<file path="config.mk">
export PLATFORM = ihp-sg13g2
export DESIGN_NAME = ysyx_23060236_rf_scoreboard
export DESIGN_NICKNAME = d
export VERILOG_FILES = /design/src/rtl/ysyx_23060236_defs.sv /design/src/rtl/ysyx_23060236_rr_arb2.sv /design/src/rtl/ysyx_23060236_rf_scoreboard.sv
export SDC_FILE = /design/constraint.sdc
export NUM_CORES = 1
export LEC_CHECK = 0
export BUFFER_PORTS_ARGS = -buffer_cell sg13g2_buf_4
export CAP_MARGIN = 20
export CORE_UTILIZATION = 56
export DETAILED_ROUTE_END_ITERATION = 10
export MAX_ROUTING_LAYER = Metal4
export PLACE_DENSITY = 0.83
export SYNTH_ARGS = -nofsm -noshare
export SYNTH_HDL_FRONTEND = slang
export SYNTH_SLANG_ARGS = --single-unit
</file>
<file path="constraint.sdc">
create_clock -name clock -period 1.99 [get_ports clock]
set_clock_uncertainty 0.2 [all_clocks]
set_input_delay 0.0995 -clock clock [delete_from_list [all_inputs] [get_ports clock]]
set_output_delay 0.0995 -clock clock [all_outputs]
set_load 0.005 [all_outputs]
</file>
<file path="src/rtl/ysyx_23060236_defs.sv">
// rtl/ysyx_23060236_defs.sv - shared GPR constants and writeback source encoding
package ysyx_23060236_defs;

  localparam int GPR_NUM   = 16;
  localparam int GPR_AW    = 4;
  localparam int GPR_DW    = 32;
  localparam int GPR_CNT_W = 2;

  typedef enum logic {
    WB_EXU = 1'b0,
    WB_LSU = 1'b1
  } wb_src_e;

endpackage

</file>
<file path="src/rtl/ysyx_23060236_rr_arb2.sv">
// rtl/ysyx_23060236_rr_arb2.sv - 2-way round-robin arbiter, one grant per cycle
module ysyx_23060236_rr_arb2
  import ysyx_23060236_defs::*;
(
  input  logic       clock,
  input  logic       reset,
  input  logic [1:0] req,
  output logic [1:0] gnt
);

  wb_src_e ptr;

  // The pointer only moves on contention, so a lone requester never steals the other's turn.
  always_comb begin
    gnt = req;
    if (req == 2'b11) begin
      gnt = (ptr == WB_EXU) ? 2'b01 : 2'b10;
    end
  end

  always_ff @(posedge clock) begin
    if (reset) begin
      ptr <= WB_EXU;
    end else if (req == 2'b11) begin
      ptr <= (ptr == WB_EXU) ? WB_LSU : WB_EXU;
    end
  end

endmodule

</file>
<file path="src/rtl/ysyx_23060236_rf_scoreboard.sv">
// rtl/ysyx_23060236_rf_scoreboard.sv - register-file write scoreboard and writeback sequencer
module ysyx_23060236_rf_scoreboard
  import ysyx_23060236_defs::*;
#(
  parameter int ADDR_WIDTH = GPR_AW,
  parameter int DATA_WIDTH = GPR_DW,
  parameter int CNT_WIDTH  = GPR_CNT_W
) (
  input  logic                  clock,
  input  logic                  reset,
  input  logic                  issue_valid,
  output logic                  issue_ready,
  input  logic [ADDR_WIDTH-1:0] issue_rs1,
  input  logic [ADDR_WIDTH-1:0] issue_rs2,
  input  logic                  issue_use1,
  input  logic                  issue_use2,
  input  logic [ADDR_WIDTH-1:0] issue_rd,
  input  logic                  issue_rdwen,
  input  logic                  wb0_valid,
  output logic                  wb0_ready,
  input  logic [ADDR_WIDTH-1:0] wb0_rd,
  input  logic [DATA_WIDTH-1:0] wb0_data,
  input  logic                  wb1_valid,
  output logic                  wb1_ready,
  input  logic [ADDR_WIDTH-1:0] wb1_rd,
  input  logic [DATA_WIDTH-1:0] wb1_data,
  output logic                  rf_wen,
  output logic                  rf_valid,
  output logic [ADDR_WIDTH-1:0] rf_waddr,
  output logic [DATA_WIDTH-1:0] rf_wdata,
  output logic                  busy,
  output logic                  err
);

  localparam int NREG = 2 ** ADDR_WIDTH;
  localparam logic [CNT_WIDTH-1:0] CNT_MAX = '1;

  logic [CNT_WIDTH-1:0] cnt [NREG];
  logic [NREG-1:0]      inc_vec;
  logic [NREG-1:0]      dec_vec;
  logic [1:0]           gnt;
  logic                 hazard;
  logic                 issue_fire;
  logic                 retire;

  always_comb begin
    hazard = (issue_use1 && issue_rs1 != '0 && cnt[issue_rs1] != '0) ||
             (issue_use2 && issue_rs2 != '0 && cnt[issue_rs2] != '0) ||
             (issue_rdwen && issue_rd != '0 && cnt[issue_rd] == CNT_MAX);
  end

  assign issue_ready = ~hazard;
  assign issue_fire  = issue_valid & issue_ready;
  assign retire      = rf_valid & rf_wen;

  // Entry 0 is never tracked; its inc/dec bits stay low.
  always_comb begin
    inc_vec = '0;
    dec_vec = '0;
    busy    = 1'b0;
    for (int i = 1; i < NREG; i++) begin
      inc_vec[i] = issue_fire && issue_rdwen && (issue_rd == ADDR_WIDTH'(i));
      dec_vec[i] = retire && (rf_waddr == ADDR_WIDTH'(i)) && (cnt[i] != '0);
      busy       = busy | (cnt[i] != '0);
    end
  end

  always_ff @(posedge clock) begin
    if (reset) begin
      for (int i = 0; i < NREG; i++) begin
        cnt[i] <= '0;
      end
      err <= 1'b0;
    end else begin
      for (int i = 1; i < NREG; i++) begin
        case ({inc_vec[i], dec_vec[i]})
          2'b10:   cnt[i] <= cnt[i] + 1'b1;
          2'b01:   cnt[i] <= cnt[i] - 1'b1;
          default: cnt[i] <= cnt[i];
        endcase
      end
      if (retire && cnt[rf_waddr] == '0) begin
        err <= 1'b1;
      end
    end
  end

  ysyx_23060236_rr_arb2 u_arb (
    .clock (clock),
    .reset (reset),
    .req   ({wb1_valid, wb0_valid}),
    .gnt   (gnt)
  );

  assign wb0_ready = gnt[0];
  assign wb1_ready = gnt[1];

  // Registered write port: grant in cycle N drives the RF in N+1.
  always_ff @(posedge clock) begin
    if (reset) begin
      rf_valid <= 1'b0;
      rf_wen   <= 1'b0;
      rf_waddr <= '0;
      rf_wdata <= '0;
    end else if (gnt[1]) begin
      rf_valid <= 1'b1;
      rf_wen   <= (wb1_rd != '0);
      rf_waddr <= wb1_rd;
      rf_wdata <= wb1_data;
    end else if (gnt[0]) begin
      rf_valid <= 1'b1;
      rf_wen   <= (wb0_rd != '0);
      rf_waddr <= wb0_rd;
      rf_wdata <= wb0_data;
    end else begin
      rf_valid <= 1'b0;
      rf_wen   <= 1'b0;
    end
  end

endmodule

</file>
# ---- Word-level counts from Yosys, hierarchy flattened
# Memory sizes are Yosys's and may differ from the RTL's. A register that Yosys moved wholly into a read port is not among the register bits.
# Index checks and enable logic that the tools add are counted.
dict set report op_classes {
  addsub 30
  multipliers 0
  div_mod_pow 0
  magnitude_cmp 0
  eq_ne 62
  n_shift 0
  n_mux 195
  n_bitwise 62
  reduce_logical 94
}
# op n
set op_table {}
lappend op_table {{$mux W1} 142}
lappend op_table {{$mux W2} 47}
lappend op_table {{$eq A4 B4 Y1 const B} 16}
lappend op_table {{$mux W32} 2}
lappend op_table {{$or A1 B1 Y1} 59}
lappend op_table {{$logic_and A1 B1 Y1} 53}
lappend op_table {{$reduce_bool A2 Y1} 18}
lappend op_table {{$eq A2 B2 Y1 const B} 17}
lappend op_table {{$eq A4 B3 Y1 const B} 8}
lappend op_table {{$add A2 B1 Y2 const B} 15}
lappend op_table {{$eq A2 B1 Y1 const B} 15}
lappend op_table {{$reduce_or A2 Y1} 15}
lappend op_table {{$sub A2 B1 Y2 const B} 15}
lappend op_table {{$reduce_bool A4 Y1} 5}
lappend op_table {{$eq A4 B2 Y1 const B} 4}
lappend op_table {{$mux W4} 4}
lappend op_table {{$eq A4 B1 Y1 const B} 2}
lappend op_table {{$and A1 B1 Y1} 2}
lappend op_table {{$logic_not A2 Y1} 1}
lappend op_table {{$logic_or A1 B1 Y1} 2}
lappend op_table {{$not A1 Y1} 1}
dict set report word_totals {
  reg_bits 40
  latchBits 0
  ram_bits 32
  rom_bits 0
  in_bits 92
  out_inout_bits 43
  wordCells 450
  n_memories 1
}
# name words word_bits rd rd_ports_with_merged_regs write_ports line
set memory_table {}
lappend memory_table {cnt 16 2 19 1 16 ysyx_23060236_rf_scoreboard.sv:38} ;# logic [CNT_WIDTH-1:0] cnt [NREG];

# ---- Depth between registers and ports, before layout
# Gate-level depths: netlist (run 1).
dict set report logic_depth {
  ltp_word 16
  ltp_mapped 12
  depth_no_buf 7
}

# ---- Modules after synthesis
# From an unflattened synthesis (run 1), not the netlist that was laid out.
dict set report hier_totals {
  cells_unflattened 626
  area_unflattened_um2 9674.3
}
# module n_inst cells_per_inst area_each_um2 seq_area_each_um2
set by_module_without_submodules {}
lappend by_module_without_submodules {ysyx_23060236_rf_scoreboard 1 616 9540.0 3576.2}
lappend by_module_without_submodules {ysyx_23060236_rr_arb2 1 10 134.3 49.0}

# ---- Least setup slack after synthesis (run 1)
# No wires, ideal clock.
dict set report synth_path {
  path_type {reg2reg}
  start {memory cnt[1][0] (netlist bit)}
  end {memory cnt[8][1] (netlist bit)}
  setup_ns 0.138
  arrival_time_ns 1.236
  required_ns 1.652
  path_slack_ns 0.416
  path_stages_with_launch 11
  path_buffers 3
  synth_period_minus_slack_ns 1.574
  path_cell_list {dfrbpq_1 > or2_1 > buf_2 > a221oi_1 > a221oi_1 > o21ai_1 > nand3_1 > buf_4 > buf_8 > or3_1 > a221oi_1}
}
# element line
set synth_lines {}
lappend synth_lines {{start: declaration} ysyx_23060236_rf_scoreboard.sv:38}

==> metrics.txt, run 1 <==
first-pass GRT wire length 45.9 mm; fin crit period 2.03 ns; mean post-synth cell area between 15 and 20 µm²; worst-margin pin slew 0.414 ns; synth top area cells dfrbpq_1 (39%), mux2_1 (9.6%), o21ai_1 (7.4%), nor3_1 (5.2%), a22oi_1 (4.8%); # IOs 135; clock slew at reported path FFs roughly 0.040 ns; WL final 32.0 mm; Net Sw Frac 20.3%; CTS root buffer buf_4; ant diodes 0; Final Hold Fails 0; vias in the first global route 6171; most frequent cell after synthesis o21ai_1; pins over their fanout limit 1; Max clock buf depth 2; status complete, but fails checks; Synth Instances roughly 600; Logic pwr share 18.3%; Routed wire per std cell 33.8 µm; clock latency on the worst-skew pair 0.34 ns; num rows 33; predominant post-synthesis flop cell dfrbpq_1; detailed placement HPWL 19.1 mm; Seq cells post-synth 74; Fin Setup TNS -0.0499 ns; crit share post-route 102%; DRC 0; via count 6636; Setup-failing EPs final 2; Final nets 1032; largest family of logic cells by synthesized area simple AND/OR/NAND/NOR gates; failing checks fanout limit, setup timing; hold path startpoint issue_rd[1]; FF-to-FF Start cnt[1][0]; P&R area growth vs syn 48.7%; WP data arrival about 1.7 ns; Synth top area share 39.2%; commonest cells in the netlist o21ai_1 (76), dfrbpq_1 (74), inv_1 (61), nor3_1 (53), mux2_1 (49); sequential share of power 54.3%; gpl congestion 0.756; Placed Cells 826; pin count of the biggest net entering global routing 17; mux cell area share after synthesis 13.7%; Int Power 0.00314 W; Slew Limit Fails 0; DRT iter0 DRCs between 700 and 800; tap cells 0; Setup CP Type register to primary output; antenna-violating nets left 0; type of the worst min-delay path input pin to register; number of CTS-inserted buffers 17; final worst slack -0.0423 ns; die span in y between 150 and 200 µm; simple-gate share of the synthesized area 23.0%; xor/xnor share of the synthesized area 0.157%; post-synthesis cell type count 28; Synth Cell Area 0.00926 mm²; IO buf count about 130; CP Capture Type primary output; LEAKAGE 289 nW; area leader, netlist dfrbpq_1; Final Non-Filler Cells about 940; grt ovf 0; RSZ-0062 raised after global routing true; initial antenna violation count 0; htree depth 4; fmax 0.492 GHz; CP max FO 3; Syn. warnings 1; Via-to-Cell Ratio 7.03; register area share after synthesis 39.2%; Max-cap violations 0; CTS tree built; Initial Util about 58%; Tot Pwr around 0.0039 W; relative slew slack 83.5%; core area about 0.016 mm²; Sw Pwr between 0.0008 and 0.0009 W; Clock Sinks 74; Die ar. 0.0268 mm²; Worst setup SP type register; maximum vdd drop 5.62 mV; pwr dens approximately 290 mW/mm²; clock share of power a little over a quarter; Die X-Extent 164 µm; CP startpoint cnt[1][0]; total track usage between 20% and 30%; Critical Path RT about 1.7 ns; TritonRoute pass-1 iters 5; Compound-Gate Fraction of Synth Area about 15%; fraction of layout cells with a size suffix above 1 19.7%
[critical path, stage by stage, from the launching register on]
cell,delay [ns]
dfrbpq_2,0.20
or2_1,0.17
a221oi_1,0.25
a221oi_1,0.14
o21ai_1,0.09
nand3_1,0.12
buf_4,0.11
buf_8,0.08
buf_16,0.07
nor2_2,0.07
buf_8,0.09
[power by group through the flow]
stage / Combinational, W / Clock (W) / Sequential, W
global placement: 0.000495 / 0 / 0.00215
finish: 0.000722 / 0.00108 / 0.00214
global route: 0.000760 / 0.00114 / 0.00214
CTS: 0.000646 / 0.00106 / 0.00213
floorplan: 0.000277 / 0 / 0.00214
detailed placement: 0.000510 / 0 / 0.00215
[worst paths after layout]
check / endpoint / slack [ns] / cells after the start
max: issue_ready / -0.04 / 10
min: cnt[12][0] / 0.03 / 5
max reg2reg: cnt[12][1] / -0.01 / 11
min reg2reg: err / 0.09 / 2
[area by class of cell]
cell class / instances / area [µm²]
timing repair buffer: 297 / 4040
inverter: 62 / 341
multi-input combinational: 414 / 4790
clock buffer: 17 / 392
tie: 74 / 537
fill: 465 / 2220
clock inverter: 6 / 32.7
sequential: 74 / 3640
[metrics by stage]
step	hold WS [ns]	setup slack, ns	instance area [µm²]	utilization (%)
after global routing	0.0403	-0.115	13800	86.1
after detailed placement	0.0683	-0.0107	11700	73.4
after CTS	0.0128	-0.0319	13500	84.5
after floorplan	0.0615	0.416	9790	-
after global placement	0.0704	0.0423	11700	73.4
final	0.0319	-0.0423	13800	86.1
[flip-flops by register name, summed over array words and instances (netlist names), named ones only]
register / count
u_arb.ptr: 1
cnt: 30
rf_waddr: 4
rf_valid: 1
err: 1
rf_wen: 1
rf_wdata: 32
[cells in the final DEF (no fill, tap or decap)]
cell type        n
dlygate4sd3_1   80
buf_1           62
mux4_1          10
nor2_1          24
dfrbpq_2         7
nor2b_1         22
buf_2           10
o21ai_1         76
nand4_1          5
xor2_1           1
nor2_2           3
and2_1           5
tiehi           74
buf_8           22
inv_2            2
nor4_1          20
or3_1           18
nand3_1          3
a21oi_1         11
nand2_1         12
nor3_1          53
buf_16           1
a221oi_1         7
inv_1           66
a21oi_2          1
mux2_1          49
and3_1          28
or2_1           10
nand2b_1        12
buf_4          139
nor4_2           1
or4_1            2
a22oi_1         41
dfrbpq_1        67
[logic make-up after synthesis]
group / Yosys count
compound gates: 136
simple gates: 218
xor+xnor: 1
other cells: 1
buf+inv: 115
mux: 59
flops: 74
[timing repair]
| item | in CTS | in global routing |
|---|---|---|
| setup buffers | 2 | 13 |
| resized for setup | 8 | 28 |
| cloned | 0 | 0 |
| hold endpoints to repair | 47 | 1 |
| endpoints found under the setup margin | 15 | 25 |
| pin swaps | 4 | 13 |
| hold buffers | 79 | 2 |
[metal layers]
layer	wire length (µm)	GRT usage [%]	up-vias
Metal5	0	-	-
Metal4	5340	3.68	0
Metal3	11200	18.9	701
Metal2	15400	43.0	3109
Metal1	-	-	2826
Note: power is estimated with default switching activity, not from simulation.
==> run 2, diff against run 1 <==
--- a/config.mk
+++ b/config.mk
@@ -7,6 +7,7 @@
 export LEC_CHECK = 0
 export BUFFER_PORTS_ARGS = -buffer_cell sg13g2_buf_4
 export CAP_MARGIN = 20
+export CORE_ASPECT_RATIO = 0.5
 export CORE_UTILIZATION = 56
 export DETAILED_ROUTE_END_ITERATION = 10
 export MAX_ROUTING_LAYER = Metal4
==> run 2 against run 1 <==
Compared with the run above:
- the flow still finishes with violations (fanout limit, setup timing)
- highest routed layer unchanged
- utilization increased by 2.5 points
- setup slack improved by 0.039 ns
- critical path type is now register to register
- non-clock buffer count decreased by 2
- first-iteration DRC count increased by 25%
- largest cell class unchanged
- die area increased by 2.0%
- cell count decreased by 0.21%
==> metrics.txt, run 2 (synthesis gave the netlist of run 1 again) <==
status complete, but fails checks; failing checks fanout limit, setup timing; grt peak-use layer Metal2; Max clock buf depth 2; Via-to-Cell Ratio 7.17; fmax 0.502 GHz; Tot Pwr 0.00471 W; reg2reg setup slack -0.003 ns; total track usage 23.8%; Die ar. 0.0273 mm²; final worst slack -0.00301 ns; Metal3 WL post-DR 16.9 mm; crit path buf inv count 1; Metal4 wire len 4.29 mm; Worst path top cell family by delay compound AO/OA/AOI/OAI gates; core area 0.0158 mm²; P&R area growth vs syn 51.0%; Routed wire per std cell 38.0 µm; IO buf count 134; max reg flops 32; WP data arrival 1.97 ns; Clock Sinks 74; Max-cap violations 0; commonest non-fill, non-tap cell in the layout buf_4; WL final 35.8 mm; DRT iter0 DRCs 965; worst-margin pin slew between 0.5 and 0.6 ns; Metal4 GRT Util 1.55%; Setup CP Type register to register; Fill cells between 300 and 400; ant diodes 0; cell count along the critical path 8; crit share post-route 100%; Final nets 1030; # IOs 135; CP max FO 5; Fin Setup TNS -0.00301 ns; Critical Path RT 1.97 ns; FF-to-FF path depth 8; Metal2 usage 40.5%; commonest non-fill, non-tap cells in the layout buf_4 (136), o21ai_1 (76), dlygate4sd3_1 (76), tiehi (74), buf_1 (68); tap cells 0; TritonRoute pass-1 iters 5; final instance area 0.0140 mm²; Final Hold Fails 0; worst hold path endpoint rf_wdata[17]; worst-path cell chain nor2_1 > mux2_1 > a22oi_1 > o21ai_1 > buf_1 > o21ai_1 > o21ai_1 > and3_1; detailed placement HPWL 19.3 mm; grt ovf 0; vias in the first global route 6487; CP startpoint cnt[5][0]; DRC 0; CTS root buffer buf_8; gpl congestion 0.782; Die X-Extent around 220 µm; relative slew slack around three quarters; hold path startpoint wb0_data[17]; fraction of layout cells with a size suffix above 1 19.2%; worst r2r dst cnt[7][1]; number of CTS-inserted buffers 17; type of the worst min-delay path input pin to register; Setup-failing EPs final 1; clock slew at reported path FFs about 0.030 ns; Final Non-Filler Cells 942; fin crit period 1.99 ns; pin count of the biggest net entering global routing 17; maximum vdd drop 4.64 mV; Regs by FF count rf_wdata x32, cnt x30, rf_waddr x4; max incr delay on CP 0.24 ns; pins over their fanout limit 1; Worst path most repeated cell o21ai_1; htree depth 4; CP Capture Type register; initial antenna violation count 0; clock latency on the worst-skew pair 0.30 ns; Worst setup SP type register; die span in y 126 µm; via count 6753; wl on Metal2 14.6 mm; Post-DP Area 0.0118 mm²; Placed Cells 826; Biggest register rf_wdata; worst hold path depth 4; Slew Limit Fails 0; slowest CP cell o21ai_1; FF-to-FF Start cnt[5][0]; Metal3 usage in global routing 28.1%; LEAKAGE 284 nW; CTS tree built; pwr dens 336 mW/mm²; num rows 23; first-pass GRT wire length 51.5 mm; Initial Util between 50% and 60%; antenna-violating nets left 0
-- run 2: through the flow --
stage / hold slack [ns] / util, % / setup WS, ns
global placement: 0.0624 / 74.6 / 0.154
global route: 0.0558 / 88.7 / -0.0355
detailed placement: 0.0651 / 74.6 / 0.123
CTS: 0.0421 / 87.5 / 0.0179
floorplan: 0.0615 / - / 0.416
finish: 0.00121 / 88.7 / -0.00301
-- run 2: worst max-delay path by stage --
stage | slack (ns) | end
after global placement | 0.15 | cnt[2][0]
after floorplan | 0.42 | cnt[8][1]
after detailed placement | 0.12 | cnt[3][0]
after global routing | -0.04 | rf_wdata[3]
after CTS | 0.02 | rf_wdata[3]
final | -0.003 | cnt[7][1]
-- run 2: final cells by class --
| type | instances | area [µm²] | share of cell area (%) |
|---|---|---|---|
| clock buffers | 17 | 749 | 5.36 |
| clock inverters | 6 | 32.7 | 0.234 |
| inverters | 62 | 339 | 2.43 |
| multi-input cells | 414 | 4780 | 34.2 |
| flip-flops and latches | 74 | 3640 | 26.0 |
| tie cells | 74 | 537 | 3.84 |
| repair buffers | 295 | 3900 | 27.9 |
-- run 2: routing by layer --
| metal | share of wire, % | vias up |
|---|---|---|
| Metal1 | - | 2825 |
| Metal2 | 41 | 3227 |
| Metal3 | 47 | 701 |
| Metal4 | 12 | 0 |
| Metal5 | 0 | - |
-- run 2: report_power, final --
part           internal [W]  switching (W)
sequential          0.00210      0.0000545
combinational      0.000402       0.000329
clock               0.00121       0.000610
total               0.00371       0.000993
-- run 2: tightest hold or removal path, stage by stage --
cell     delay (ns)
buf_4          0.07
mux2_1         0.12
a22oi_1        0.10
inv_1          0.05
-- run 2: repair_timing --
item / 4_1_cts / 5_1_grt
setup endpoints to repair: 1 / 50
hold buffers: 77 / 0
gates resized for setup: 2 / 19
setup buffers: 0 / 17
pin swaps: 0 / 9
endpoints found under the hold margin: 47 / 0
==> run 3, diff against run 2 <==
--- a/config.mk
+++ b/config.mk
@@ -12,6 +12,7 @@
 export DETAILED_ROUTE_END_ITERATION = 10
 export MAX_ROUTING_LAYER = Metal4
 export PLACE_DENSITY = 0.83
+export SETUP_SLACK_MARGIN = 0.5
 export SYNTH_ARGS = -nofsm -noshare
 export SYNTH_HDL_FRONTEND = slang
 export SYNTH_SLANG_ARGS = --single-unit
==> run 3 against run 2 <==
Compared with the run above:
- critical path depth increased by 2
- sequential share of layout area decreased by 1.1 points
- maximum frequency decreased by 14%
- utilization increased by 4.7 points
- flip-flop and latch count unchanged
- largest cell class unchanged
- register-to-register slack got worse by 0.32 ns
- sequential power about the same
- cell count increased by 4.2%
- the flow still finishes with violations (fanout limit, setup timing)
- count of clock-buffer cells in the layout unchanged
- power increased by 3.6%
- non-clock buffer count increased by 40
==> metrics.txt, run 3 (synthesis gave the netlist of run 1 again) <==
Worst setup SP type register; CTS root buffer buf_8; fin crit period 2.32 ns; worst hold path endpoint cnt[8][1]; grt ovf 0; total track usage 26.1%; pin count of the biggest net entering global routing 17; Tot Pwr 0.00488 W; Net Sw Frac about 23%; pre-CTS setup slack 0.132 ns; P&R area growth vs syn 59.0%; final worst slack -0.328 ns; TritonRoute pass-1 iters 8; relative slew slack 77.8%; Setup-failing EPs final 26; clock share of power 38.5%; CP max FO 6; Die X-Extent roughly 220 µm; crit share post-route 116%; pins over their fanout limit 1; final instance area 0.0147 mm²; WP data arrival ~2.3 ns; RSZ-0062 raised after global routing true; first-pass GRT wire length 56.4 mm; LEAKAGE 272 nW; pwr dens 331 mW/mm²; number of CTS-inserted buffers 17; die span in y 126 µm; Biggest register rf_wdata; core area 0.0158 mm²; commonest non-fill, non-tap cell in the layout buf_4; via count 8097; worst hold path depth 5; Clock Sinks between 70 and 80; Regs by FF count rf_wdata x32, cnt x30, rf_waddr x4; Hold WS 0.144 ns; Initial Util 58.7%; antenna-violating nets left 0; worst r2r dst cnt[4][1]; htree depth 4; fraction of layout cells with a size suffix above 1 ~25%; clock slew at reported path FFs 0.03 ns; detailed placement HPWL about 19 mm; Slew Limit Fails 0; gpl congestion 0.801; CTS tree built; num rows 23; Post-DP Area 0.0117 mm²; Routed wire per std cell 48.5 µm; FF-to-FF Start cnt[7][1]; Final Hold Fails 0; status complete, but fails checks; sequential share of power 44.3%; ant diodes 0; # IOs 135; Critical Path RT ~2.0 ns; tap cells 0; hold path startpoint issue_valid; DRC 0; final core occ 93.3%; Die ar. about 0.027 mm²; reg2reg setup slack -0.33 ns; initial antenna violation count 0; clock latency on the worst-skew pair 0.30 ns; Logic pwr share 17.2%; fmax 0.431 GHz; DRT iter0 DRCs 1900; WL final 47.6 mm; commonest non-fill, non-tap cells in the layout buf_4 (139), buf_1 (81), o21ai_1 (76), dlygate4sd3_1 (76), tiehi (74); Int Power about 0.0038 W; Via-to-Cell Ratio 8.25; failing checks fanout limit, setup timing; Final nets between 1000 and 1500; vias in the first global route 7029; worst-margin pin slew 0.556 ns; FF-to-FF path depth 10; maximum vdd drop around 13 mV; max reg flops 32; type of the worst min-delay path input pin to register; IO buf count 134; Max clock buf depth 2; Max-cap violations 0; Setup CP Type register to register; CP Capture Type register; Sw Pwr 0.00113 W
run 3: layout make-up:
type / count / area [µm²]
fillers: 229 / 1050
clock inverters: 6 / 32.7
flip-flops and latches: 74 / 3670
repair buffers: 335 / 4520
tie cells: 74 / 537
multi-input cells: 414 / 4870
clock buffers: 17 / 749
inverters: 62 / 341
run 3: worst max-delay path by stage:
stage | start | end | cells after the start
final | cnt[7][1] | cnt[4][1] | 10
after floorplan | cnt[1][0] | cnt[4][1] | 11
after global placement | issue_rd[0] | cnt[11][0] | 11
after CTS | cnt[3][1] | issue_ready | 9
after global routing | cnt[15][1] | cnt[4][1] | 10
after detailed placement | issue_rd[0] | cnt[1][0] | 11
run 3: repair_timing:
action,in CTS,in global routing
endpoints found under the hold margin,46,0
pin swaps,26,21
hold buffers,77,0
endpoints found under the setup margin,33,72
setup buffers,35,26
gates resized for setup,70,32
run 3: critical path: stages (launching register included):
cell      delay (ns)
dfrbpq_2        0.22
nor2_2          0.16
mux4_1          0.25
a22oi_1         0.07
a22oi_1         0.19
buf_2           0.18
buf_1           0.10
o21ai_1         0.18
buf_1           0.18
o21ai_1         0.22
and3_1          0.22
run 3: metrics by stage:
step	cells	setup TNS, ns
6_report	982	-1.81
5_1_grt	982	-3.09
4_1_cts	956	0
3_5_place_dp	821	0
3_3_place_gp	821	0
2_1_floorplan	677	0
run 3: power groups by stage:
stage | logic [W] | registers, W | clock network, W
2_1_floorplan | 0.000277 | 0.00214 | 0
3_3_place_gp | 0.000496 | 0.00215 | 0
3_5_place_dp | 0.000507 | 0.00215 | 0
4_1_cts | 0.000660 | 0.00214 | 0.00174
5_1_grt | 0.000846 | 0.00216 | 0.00189
6_report | 0.000838 | 0.00216 | 0.00188
run 3: routing by layer:
layer / vias to the layer above / global-route usage (%) / routed length, µm
Metal5: - / - / 0
Metal3: 1438 / 29.5 / 21400
Metal2: 3760 / 43.7 / 16300
Metal4: 0 / 3.78 / 9920
Metal1: 2899 / - / -
